## config.mk

```make
export PLATFORM = ihp-sg13g2
export DESIGN_NAME = pipe_ctrl
export DESIGN_NICKNAME = d
export VERILOG_FILES = /design/src/rtl/pipe_ctrl_pkg.sv /design/src/rtl/pipe_ctrl_cnt.sv /design/src/rtl/pipe_ctrl.sv
export SDC_FILE = /design/constraint.sdc
export NUM_CORES = 1
export LEC_CHECK = 0
export BUFFER_PORTS_ARGS = -buffer_cell sg13g2_buf_2
export CAP_MARGIN = 20
export CORE_MARGIN = 20
export CORE_UTILIZATION = 40
export CTS_BUF_LIST = sg13g2_buf_16
export DETAILED_ROUTE_END_ITERATION = 10
export PLACE_DENSITY = 0.83
export SYNTH_ARGS = -nofsm -noshare
export SYNTH_HDL_FRONTEND = slang
export SYNTH_SLANG_ARGS = --single-unit
```

## constraint.sdc

```tcl
create_clock -name clk -period 1.4 [get_ports clk]
set_input_delay 0.07 -clock clk [delete_from_list [all_inputs] [get_ports clk]]
set_output_delay 0.07 -clock clk [all_outputs]
set_load 0.01 [all_outputs]
```

## src/rtl/pipe_ctrl_pkg.sv

```systemverilog
// Shared types and defaults for the pipeline hazard controller.
// Holds state encodings, control polarity constants and the control bundle type.
package pipe_ctrl_pkg;

  localparam logic RESET   = 1'b1;
  localparam logic ENABLE  = 1'b1;
  localparam logic DISABLE = 1'b0;

  localparam int unsigned MC_TIMEOUT_DEF   = 64;
  localparam int unsigned DRAIN_CYCLES_DEF = 2;

  typedef enum logic [1:0] {
    ST_RUN        = 2'd0,
    ST_MC_WAIT    = 2'd1,
    ST_TRAP_DRAIN = 2'd2,
    ST_TRAP_ENTER = 2'd3
  } state_e;

  typedef struct packed {
    logic pc_hold;
    logic pc_load;
    logic if_id_refresh;
    logic id_ex_refresh;
    logic ex_mem_refresh;
    logic mem_wb_refresh;
    logic if_id_hold;
    logic id_ex_hold;
    logic ex_mem_hold;
    logic mem_wb_hold;
    logic irq_ack;
  } ctrl_t;

endpackage

```

## src/rtl/pipe_ctrl_cnt.sv

```systemverilog
// Saturating up-counter with synchronous clear and enable.
// Shared by the multicycle timeout and the trap drain sequencing.
module pipe_ctrl_cnt
  import pipe_ctrl_pkg::*;
#(
  parameter int unsigned W = 7
) (
  input  logic         clk,
  input  logic         rest,
  input  logic         clr_i,
  input  logic         en_i,
  output logic [W-1:0] cnt_o
);

  logic [W-1:0] cnt_q;
  logic [W-1:0] cnt_d;

  always_comb begin
    cnt_d = cnt_q;
    if (clr_i == ENABLE) begin
      cnt_d = '0;
    end else if (en_i == ENABLE && cnt_q != {W{1'b1}}) begin
      cnt_d = cnt_q + W'(1);
    end
  end

  always_ff @(posedge clk) begin
    if (rest == RESET) begin
      cnt_q <= '0;
    end else begin
      cnt_q <= cnt_d;
    end
  end

  assign cnt_o = cnt_q;

endmodule

```

## src/rtl/pipe_ctrl.sv

```systemverilog
// Central hazard controller: stage refresh/hold, PC redirect/hold, trap entry.
// Controls are decoded from the registered state and live inputs for the next edge.
module pipe_ctrl
  import pipe_ctrl_pkg::*;
#(
  parameter int unsigned WD           = 32,
  parameter int unsigned MC_TIMEOUT   = MC_TIMEOUT_DEF,
  parameter int unsigned DRAIN_CYCLES = DRAIN_CYCLES_DEF
) (
  input  logic          clk,
  input  logic          rest,
  input  logic          jump_flag_i,
  input  logic [WD-1:0] jump_addr_i,
  input  logic          load_use_i,
  input  logic          mc_start_i,
  input  logic          mc_done_i,
  input  logic          mem_wait_i,
  input  logic          irq_i,
  input  logic [WD-1:0] irq_vec_i,
  output logic          pc_hold_o,
  output logic          pc_load_o,
  output logic [WD-1:0] pc_load_addr_o,
  output logic          if_id_refresh_o,
  output logic          id_ex_refresh_o,
  output logic          ex_mem_refresh_o,
  output logic          mem_wb_refresh_o,
  output logic          if_id_hold_o,
  output logic          id_ex_hold_o,
  output logic          ex_mem_hold_o,
  output logic          mem_wb_hold_o,
  output logic          irq_ack_o,
  output logic          mc_timeout_o
);

  localparam int unsigned CW = $clog2(MC_TIMEOUT) + 1;

  state_e        state_q;
  state_e        state_d;
  logic          timeout_q;
  logic          timeout_d;
  logic          cnt_clr;
  logic          cnt_en;
  logic [CW-1:0] cnt;
  ctrl_t         ctrl;
  logic [WD-1:0] load_addr;

  pipe_ctrl_cnt #(
    .W (CW)
  ) u_cnt (
    .clk   (clk),
    .rest  (rest),
    .clr_i (cnt_clr),
    .en_i  (cnt_en),
    .cnt_o (cnt)
  );

  // Priority: reset > mem wait > multicycle wait > jump > interrupt > load-use.
  always_comb begin
    state_d   = state_q;
    timeout_d = timeout_q;
    cnt_clr   = DISABLE;
    cnt_en    = DISABLE;
    ctrl      = '0;
    load_addr = '0;

    if (rest == RESET) begin
      ctrl.if_id_refresh  = 1'b1;
      ctrl.id_ex_refresh  = 1'b1;
      ctrl.ex_mem_refresh = 1'b1;
      ctrl.mem_wb_refresh = 1'b1;
    end else if (mem_wait_i) begin
      ctrl.pc_hold     = 1'b1;
      ctrl.if_id_hold  = 1'b1;
      ctrl.id_ex_hold  = 1'b1;
      ctrl.ex_mem_hold = 1'b1;
      ctrl.mem_wb_hold = 1'b1;
    end else begin
      unique case (state_q)
        ST_RUN: begin
          if (jump_flag_i) begin
            ctrl.pc_load       = 1'b1;
            ctrl.if_id_refresh = 1'b1;
            ctrl.id_ex_refresh = 1'b1;
            load_addr          = jump_addr_i;
          end else if (mc_start_i) begin
            state_d = ST_MC_WAIT;
            cnt_clr = ENABLE;
          end else if (irq_i) begin
            state_d = ST_TRAP_DRAIN;
            cnt_clr = ENABLE;
          end else if (load_use_i) begin
            ctrl.pc_hold       = 1'b1;
            ctrl.if_id_hold    = 1'b1;
            ctrl.id_ex_refresh = 1'b1;
          end
        end

        ST_MC_WAIT: begin
          if (mc_done_i) begin
            state_d = ST_RUN;
          end else begin
            ctrl.pc_hold        = 1'b1;
            ctrl.if_id_hold     = 1'b1;
            ctrl.id_ex_hold     = 1'b1;
            ctrl.ex_mem_refresh = 1'b1;
            cnt_en              = ENABLE;
            if (cnt == CW'(MC_TIMEOUT - 1)) begin
              timeout_d = 1'b1;
              state_d   = ST_RUN;
            end
          end
        end

        ST_TRAP_DRAIN: begin
          ctrl.pc_hold       = 1'b1;
          ctrl.if_id_refresh = 1'b1;
          ctrl.id_ex_refresh = 1'b1;
          cnt_en             = ENABLE;
          if (cnt == CW'(DRAIN_CYCLES - 1)) begin
            state_d = ST_TRAP_ENTER;
          end
        end

        ST_TRAP_ENTER: begin
          ctrl.pc_load       = 1'b1;
          ctrl.if_id_refresh = 1'b1;
          ctrl.irq_ack       = 1'b1;
          load_addr          = irq_vec_i;
          state_d            = ST_RUN;
        end

        default: begin
          state_d = ST_RUN;
        end
      endcase
    end
  end

  always_ff @(posedge clk) begin
    if (rest == RESET) begin
      state_q   <= ST_RUN;
      timeout_q <= 1'b0;
    end else begin
      state_q   <= state_d;
      timeout_q <= timeout_d;
    end
  end

  assign pc_hold_o        = ctrl.pc_hold;
  assign pc_load_o        = ctrl.pc_load;
  assign pc_load_addr_o   = load_addr;
  assign if_id_refresh_o  = ctrl.if_id_refresh;
  assign id_ex_refresh_o  = ctrl.id_ex_refresh;
  assign ex_mem_refresh_o = ctrl.ex_mem_refresh;
  assign mem_wb_refresh_o = ctrl.mem_wb_refresh;
  assign if_id_hold_o     = ctrl.if_id_hold;
  assign id_ex_hold_o     = ctrl.id_ex_hold;
  assign ex_mem_hold_o    = ctrl.ex_mem_hold;
  assign mem_wb_hold_o    = ctrl.mem_wb_hold;
  assign irq_ack_o        = ctrl.irq_ack;
  assign mc_timeout_o     = timeout_q;

endmodule

```

==> results of run 1 <==
cells by family (layout without fill, tap and decap cells):
family / count (synthesis) / after routing
simple gates: 50 / 50
compound gates: 51 / 51
flops: 10 / 10
xor+xnor: 1 / 1
other cells: 1 / 10
buf+inv: 55 / 171
flip-flops by register name, summed over array words and instances, names as in the netlist:
| signal | flops |
|---|---|
| mc_timeout_o | 1 |
| state_q | 2 |
| u_cnt.cnt_o | 7 |
Yosys cell counts:
master | instances | area (µm²)
nor2b_2 | 1 | 12.7
nor3_1 | 9 | 81.6
and4_1 | 1 | 14.5
a21oi_2 | 1 | 14.5
nor2b_1 | 1 | 9.07
o21ai_1 | 7 | 63.5
nor3_2 | 1 | 16.3
and3_1 | 4 | 50.8
nor2_2 | 1 | 10.9
buf_4 | 1 | 14.5
nor4_1 | 2 | 21.8
buf_2 | 7 | 63.5
dfrbpq_1 | 10 | 490
buf_1 | 3 | 21.8
nor4_2 | 2 | 43.5
xnor2_1 | 1 | 14.5
a21oi_1 | 8 | 72.6
a22oi_1 | 32 | 347
a21o_1 | 2 | 25.4
nand2b_1 | 1 | 9.07
and2_1 | 1 | 9.07
or2_1 | 2 | 18.1
nand3_1 | 2 | 18.1
tiehi | 1 | 7.26
inv_1 | 41 | 223
a221oi_1 | 1 | 14.5
nor2_1 | 15 | 109
nand2_1 | 7 | 50.8
buf_8 | 3 | 70.8
power breakdown:
| part | internal [µW] | switching, µW |
|---|---|---|
| registers | 392 | 1.88 |
| clock network | 311 | 83.0 |
| logic | 91.4 | 82.0 |
per-stage QoR:
stage	worst slack, ns	hold WS [ns]	total power, µW
after floorplan	0.474	0.190	467
after global placement	0.346	0.293	566
after detailed placement	0.305	0.298	568
after CTS	0.191	0.188	965
after global routing	0.102	0.209	994
final	0.206	0.189	961
per-layer routing:
metal   routed length (µm)  up-vias  global-route usage, %
Metal5                   0        -                      0
Metal4                 173        0                      0
Metal2                3780      677                   20.4
Metal3                3380       28                   13.4
Metal1                   -      811                      -
cell usage in the layout, fill, tap and decap left out, drive strengths merged:
cell type    n
a221oi       1
nor2b        2
nor3        10
a21o         2
nor4         4
a22oi       32
nand2        7
tiehi       10
nand2b       1
nand3        2
dfrbpq      10
and4         1
and2         1
or2          2
a21oi        9
buf        130
o21ai        7
inv         41
and3         4
nor2        16
xnor2        1
final timing paths:
kind	start	depth (start not counted)	end
hold / removal	mc_start_i	4	state_q[1]$_SDFFE_PP0P_
setup reg to reg	state_q[0]$_SDFFE_PP0P_	5	u_cnt.cnt_o[4]$_SDFFE_PP0P_
hold reg to reg	mc_timeout_o$_SDFFE_PP0P_	2	mc_timeout_o$_SDFFE_PP0P_
setup / recovery	state_q[1]$_SDFFE_PP0P_	7	pc_load_addr_o[29]
tightest hold or removal path, cell delays in order:
cell and delay (ns):
buf_2 0.06, inv_1 0.04, a21oi_1 0.07, nor2_1 0.04
cell type report:
type / instances / share of cell area (%)
clock buffers: 3 / 4.41
inverters: 41 / 7.24
multi-input cells: 102 / 33.4
flip-flops and latches: 10 / 15.9
tie cells: 10 / 2.35
repair buffers: 127 / 36.8
==> metrics.txt, run 1 <==
status complete, no violations; Worst IR Drop VDD 2.50 mV; cell breakdown of the critical path nor2_1, and3_1, buf_2, buf_1, a22oi_1, inv_1, buf_2; hold crit path type in2reg; routed length per instance 25.0 µm; grt ovf 0; DR DRC count 0; root buffer cell buf_16; worst slew pin tran 0.224 ns; fillers 230; Routed WL between 7000 and 8000 µm; yosys warns 1; Mapped Avg Cell Area 11.4 µm²; Worst-path clk slew 0.02 ns; Area Overhead vs Synth 60.7%; initial antenna violation count 0; Final period util 85.3%; GR Util All Layers 8.24%; Well Taps 0; vias in the first global route ~1500; synthesized flop and latch total 10; number of port buffers 115; Setup Viol. Count Final 0; Mapped Cells 168; initial drt markers between 90 and 100; slowest stage delay, CP roughly 0.21 ns; WP data required around 1.3 ns; fraction of the mapped netlist area in simple logic gates around a quarter; Final Hold Fails 0; Die Wd 109 µm; max frequency 0.837 GHz; multiplexer area fraction after synthesis 0%; die area 11900 µm²; ANT nets after route 0; max-fanout violation count 0; unrepaired setup endpoints after global routing false; DP Wirelength 6390 µm; total of max-cap violations 0; Crit-path slowest cell dfrbpq_1; first-pass GRT wire length about 11000 µm; initial core utilization between 40% and 50%; post-synthesis sequential area ratio around a quarter; Area after DPL about 2900 µm²; CP bufs+invs 4; CTS H-tree lvls 1; post-layout minimum cycle time 1.19 ns; Worst Skew 0.000253 ns; worst skew pair latency 0.12 ns; Core ar. between 4000 and 5000 µm²; vias post-DR between 1500 and 2000; row cnt 17; Clock Sinks 10; Seq. cell area 490 µm²; post-synthesis xor/xnor area fraction 0.757%; Worst Path Arrival 1.12 ns; Setup CP Type reg2out; Yosys cell types 29; largest net degree at the start of global routing 9; critical path's most frequent cell buf_2; placer congestion estimate between 0.6 and 0.7; post-synthesis compound-gate area fraction 28.0%; Final TNS setup 0 ns; final slew viol count 0; Core Util, Final 69.9%; Non-Filler Instances 293; IO Pins 116; cts hold-fix bufs 0; cts bufs inserted 3; postcts setup bufs 0; Worst setup EP type output port; Die H 109 µm; cell family with most CP delay buffers and inverters; post-cts sizing count 0; Syn Std Cell Area 1920 µm²; vias per cell 5.17; Leak between 0.1 and 0.15 µW; main combinational cell family by area after synthesis compound AO/OA/AOI/OAI gates; Max Root-Sink Buffers 2; number of diodes 0; layout cell share with drive strength beyond 1 between 40% and 50%; total power per unit cell area roughly 310 nW/µm²; CTS tree built; Pre-Repair DR Iteration Count 4; Cells after DPL between 200 and 300; Multi-input gate area 1030 µm²; nets 367; CP Launch Type register; reg2reg setup slack about 0.35 ns; Worst slew margin 91.1%; CP max FO 8; Finished Cell Area 3080 µm²
(Power assumes the default switching activity.)
==> run 2: changes to the inputs <==
Settings changed: CORE_UTILIZATION 40 to 43, PLACE_DENSITY 0.83 to 0.88.
==> metrics.txt, run 2 (synthesized netlist as in run 1, its figures left out) <==
post-layout minimum cycle time 1.21 ns (+0.0169 ns); layout cell share with drive strength beyond 1 43.5% (+0.53 points); Placement Setup Slack 0.335 ns (+0.0306 ns); Routed WL 7860 µm (+7.1%); vias post-DR 1571 (+3.6%); grt ovf 0 (unchanged); placer congestion estimate 0.712 (+8.8%); WP data required 1.33 ns (about the same); Worst Path Arrival 1.14 ns (+0.02 ns); Worst setup EP type output port; Pre-Repair DR Iteration Count 4 (unchanged); Setup Viol. Count Final 0 (unchanged); initial core utilization 47.9% (+4.4 points); status complete, no violations; Die Wd 107 µm (-2.3%); Final Hold Fails 0 (unchanged); Worst IR Drop VDD 2.53 mV (+1.3%); vias in the first global route 1607 (+7.9%); die area 11400 µm² (-4.5%); Pint 795 µW (about the same); worst hold slack 0.113 ns (-0.0762 ns); DP Wirelength 6560 µm (+2.7%); initial antenna violation count 0 (unchanged); Final period util 86.5% (+1.2 points); DR DRC count 0 (unchanged); Leak 0.0807 µW (-22%); Net Sw Frac 18.5% (+1.2 points); Worst Skew 0.000603 ns (+0.000351 ns); most frequent cells in the layout 119 x buf_2, 41 x inv_1, 32 x a22oi_1, 15 x nor2_1; Worst slew margin 89.7% (-1.4 points); Setup CP Type reg2out; commonest non-fill, non-tap cell in the layout buf_2; Core Util, Final 77.3% (+7.3 points); initial drt markers 98 (+7.7%); Area after DPL 2960 µm² (+0.37%); cts bufs inserted 3 (unchanged); Core ar. 4010 µm² (-9.2%); CP max FO 8 (unchanged); P_sw 181 µW (+8.3%); max-fanout violation count 0 (unchanged); Max Root-Sink Buffers 2 (unchanged); CTS tree built; setup ws final 0.189 ns (-0.0169 ns); GR Util All Layers 9.49% (+1.3 points); largest net degree at the start of global routing 9 (unchanged); WL Metal4 297 µm (+72%); max reg flops 7 (unchanged); vias per cell 5.34 (+3.3%); reg2reg setup slack 0.27 ns (-0.08 ns); number of diodes 0 (unchanged); worst slew pin tran 0.259 ns (+0.0356 ns); Metal3 wire len 3730 µm (+10%); Clk pwr share 41.6% (+0.6 points); ANT nets after route 0 (unchanged); hold crit path type in2reg; Clock Sinks 10 (unchanged); fillers 189 (-18%); root buffer cell buf_16; postcts setup bufs 0 (unchanged); max frequency 0.826 GHz (-1.4%); Finished Cell Area 3100 µm² (+0.35%); worst skew pair latency 0.12 ns (about the same); nets 368 (+0.27%); final slew viol count 0 (unchanged); total power per unit cell area 315 nW/µm² (+1.2%); CP Launch Type register; Final TNS setup 0 ns (unchanged); row cnt 16 (-1); number of port buffers 115 (unchanged); Routed Metal2 length 3830 µm (+1.2%); first-pass GRT wire length 11400 µm (+7.5%); Area Overhead vs Synth 61.2%; post-cts sizing count 0 (unchanged); Die H 107 µm (-2.3%); unrepaired setup endpoints after global routing false; CTS H-tree lvls 1 (unchanged); Flop pwr share 40.3% (-0.6 points); combinational share of power 18.1% (about the same); routed length per instance 26.7 µm (+6.7%); Well Taps 0 (unchanged); cts hold-fix bufs 0 (unchanged); IO Pins 116 (unchanged); Worst-path clk slew 0.02 ns (about the same); total of max-cap violations 0 (unchanged)
run 2: cell count changes in the layout (fill, tap and decap cells not counted):
| cell | previous run | this run |
|---|---|---|
| buf_1 | 10 | 9 |
| buf_2 | 117 | 119 |
run 2: area by class of cell:
cell class	instances	area [µm²]	area share [%]
Multi-Input combinational cell	102	1030	33.2
Sequential cell	10	490	15.8
Timing Repair Buffer	128	1140	37.0
Clock buffer	3	136	4.40
Tie cell	10	72.6	2.34
Inverter	41	223	7.21
run 2: path summary, 6_finish.rpt:
kind | from | endpoint | cells after the start
hold reg to reg | mc_timeout_o$_SDFFE_PP0P_ | mc_timeout_o$_SDFFE_PP0P_ | 2
hold / removal | rest | mc_timeout_o$_SDFFE_PP0P_ | 2
setup / recovery | state_q[1]$_SDFFE_PP0P_ | pc_load_addr_o[29] | 7
setup reg to reg | state_q[0]$_SDFFE_PP0P_ | u_cnt.cnt_o[5]$_SDFFE_PP0P_ | 5
run 2: power groups by stage:
stage / clock network, µW / registers, µW / logic [µW]
after floorplan: 0 / 395 / 72.1
after global placement: 0 / 396 / 170
after detailed placement: 0 / 396 / 173
after CTS: 408 / 393 / 174
after global routing: 423 / 394 / 191
final: 406 / 393 / 176
run 2: per-layer routing:
layer,GRT usage (%),up-vias,share of wire [%]
Metal1,-,814,-
Metal3,15.9,54,47
Metal5,0,-,0.013
Metal4,0.305,2,3.8
Metal2,22.6,701,49
run 2: worst max-delay path, cell delays in order (launching register included):
cell,delay (ns)
dfrbpq_1,0.21
nor2_1,0.09
and3_1,0.22
buf_2,0.15
buf_2,0.13
a22oi_1,0.08
inv_1,0.05
buf_2,0.09
run 2: through the flow:
step | std cells | total power (µW)
floorplan | 177 | 467
global placement | 291 | 566
detailed placement | 291 | 569
CTS | 294 | 975
global route | 294 | 1010
finish | 294 | 976
==> run 3: changes to the inputs <==
Settings changed: REMOVE_ABC_BUFFERS from default to 1.
==> metrics.txt, run 3 (synthesized netlist as in run 1, its figures left out) <==
number of port buffers 115 (unchanged); total power per unit cell area 313 nW/µm² (-0.85%); Core Util, Final 77.1% (-0.18 points); Routed Metal2 length 3150 µm (-18%); max-fanout violation count 0 (unchanged); critical path startpoint state_q[0]$_SDFFE_PP0P_; Metal3 wire len 4190 µm (+12%); WL Metal4 136 µm (-54%); DP Wirelength 6640 µm (+1.3%); IO Pins 116 (unchanged); Die Wd 107 µm (unchanged); CTS tree built; first-pass GRT wire length 10300 µm (-9.6%); status complete, no violations; CTS H-tree lvls 1 (unchanged); root buffer cell buf_16; Worst Path Arrival 1.15 ns (about the same); initial antenna violation count 0 (unchanged); grt ovf 0 (unchanged); Worst setup EP type output port; Final TNS setup 0 ns (unchanged); max frequency 0.817 GHz (-1.1%); unrepaired setup endpoints after global routing false; Area Overhead vs Synth 60.9%; number of diodes 0 (unchanged); most frequent cells in the layout 115 x buf_2, 41 x inv_1, 32 x a22oi_1, 15 x nor2_1, 13 x buf_1; Clock Sinks 10 (unchanged); Setup Viol. Count Final 0 (unchanged); GR Util All Layers 8.54% (-0.95 points); Setup CP Type reg2out; Worst Skew 0.000826 ns (+0.000222 ns); largest net degree at the start of global routing 9 (unchanged); nets 368 (unchanged); CP max FO 7 (-1); worst skew pair latency 0.12 ns (about the same); cell breakdown of the critical path nor2_1, and3_1, buf_1, buf_1, a22oi_1, inv_1, buf_2; Crit-path slowest cell dfrbpq_1; Critical R2R Launch state_q[1]$_SDFFE_PP0P_; Die H 107 µm (unchanged); row cnt 16 (unchanged); placer congestion estimate 0.575 (-19%); WP data required 1.33 ns (about the same); cts bufs inserted 3 (unchanged); Worst-path clk slew 0.02 ns (about the same); Max Root-Sink Buffers 2 (unchanged); vias post-DR 1520 (-3.2%); vias per cell 5.17 (-3.2%); commonest non-fill, non-tap cell in the layout buf_2; final slew viol count 0 (unchanged); worst slew pin tran 0.239 ns (-0.0204 ns); Core ar. 4010 µm² (unchanged); post-cts sizing count 0 (unchanged); worst hold slack 0.115 ns (+0.00197 ns); cts hold-fix bufs 0 (unchanged); routed length per instance 25.4 µm (-4.9%); Hold Startpoint rest; initial drt markers 116 (+18%); Worst IR Drop VDD 6.22 mV (+150%); ANT nets after route 0 (unchanged); total of max-cap violations 0 (unchanged); post-layout minimum cycle time 1.22 ns (+0.0131 ns); Pre-Repair DR Iteration Count 4 (unchanged); hold crit path type in2reg; Well Taps 0 (unchanged); Worst slew margin 90.5% (+0.82 points); CP Launch Type register; slowest stage delay, CP 0.22 ns (about the same); critical path's most frequent cell buf_1; Routed WL 7470 µm (-4.9%); max reg flops 7 (unchanged); layout cell share with drive strength beyond 1 42.2% (-1.4 points); postcts setup bufs 0 (unchanged); Leak 0.0800 µW (-0.92%); Final Hold Fails 0 (unchanged); DR DRC count 0 (unchanged); die area 11400 µm² (unchanged); vias in the first global route 1393 (-13%); initial core utilization 47.9% (unchanged); Final period util 87.4% (+0.94 points)
==> run 3: cell count changes in the layout (fill, tap and decap cells not counted) <==
| cell | before | now |
|---|---|---|
| buf_1 | 9 | 13 |
| buf_2 | 119 | 115 |
==> run 3: per-stage QoR <==
stage                     std cells  worst slack (ns)  total power [µW]  area, µm²
final                           294             0.176               965       3090
after floorplan                 163             0.387               453       1810
after global routing            294            0.0520               998       3090
after detailed placement        291             0.326               568       2950
after global placement          291             0.333               565       2950
after CTS                       294             0.190               969       3090
==> run 3: where the power goes <==
| part | internal [µW] | total (µW) | switching [µW] |
|---|---|---|---|
| Combinational | 91.2 | 174 | 82.3 |
| Clock | 311 | 398 | 86.3 |
| Sequential | 391 | 394 | 2.56 |
| Total | 794 | 965 | 171 |
==> run 3: metal layers <==
layer / up-vias / part of all wire, % / global-route usage, %
Metal1: 813 / - / -
Metal2: 672 / 42 / 18.7
Metal3: 35 / 56 / 15.7
Metal4: 0 / 1.8 / 0
Metal5: - / 0 / 0
==> run 3: final timing paths <==
kind | endpoint | slack, ns | cells past startpoint
worst max-delay path | pc_load_addr_o[16] | 0.18 | 7
worst min-delay path | mc_timeout_o$_SDFFE_PP0P_ | 0.11 | 2
worst max register to register | u_cnt.cnt_o[4]$_SDFFE_PP0P_ | 0.39 | 5
worst min register to register | mc_timeout_o$_SDFFE_PP0P_ | 0.30 | 2
==> run 3: final cells by class <==
class | instances | area (µm²)
timing repair buffer | 128 | 1140
multi-input combinational | 102 | 1030
fill | 196 | 918
sequential | 10 | 490
inverter | 41 | 223
clock buffer | 3 | 136
tie | 10 | 72.6
==> run 3: critical path, delay by kind of cell (launching register included) <==
kind | cells | cell delay [ns]
flops | 1 | 0.22
compound gates | 1 | 0.09
simple gates | 2 | 0.31
buf+inv | 4 | 0.41
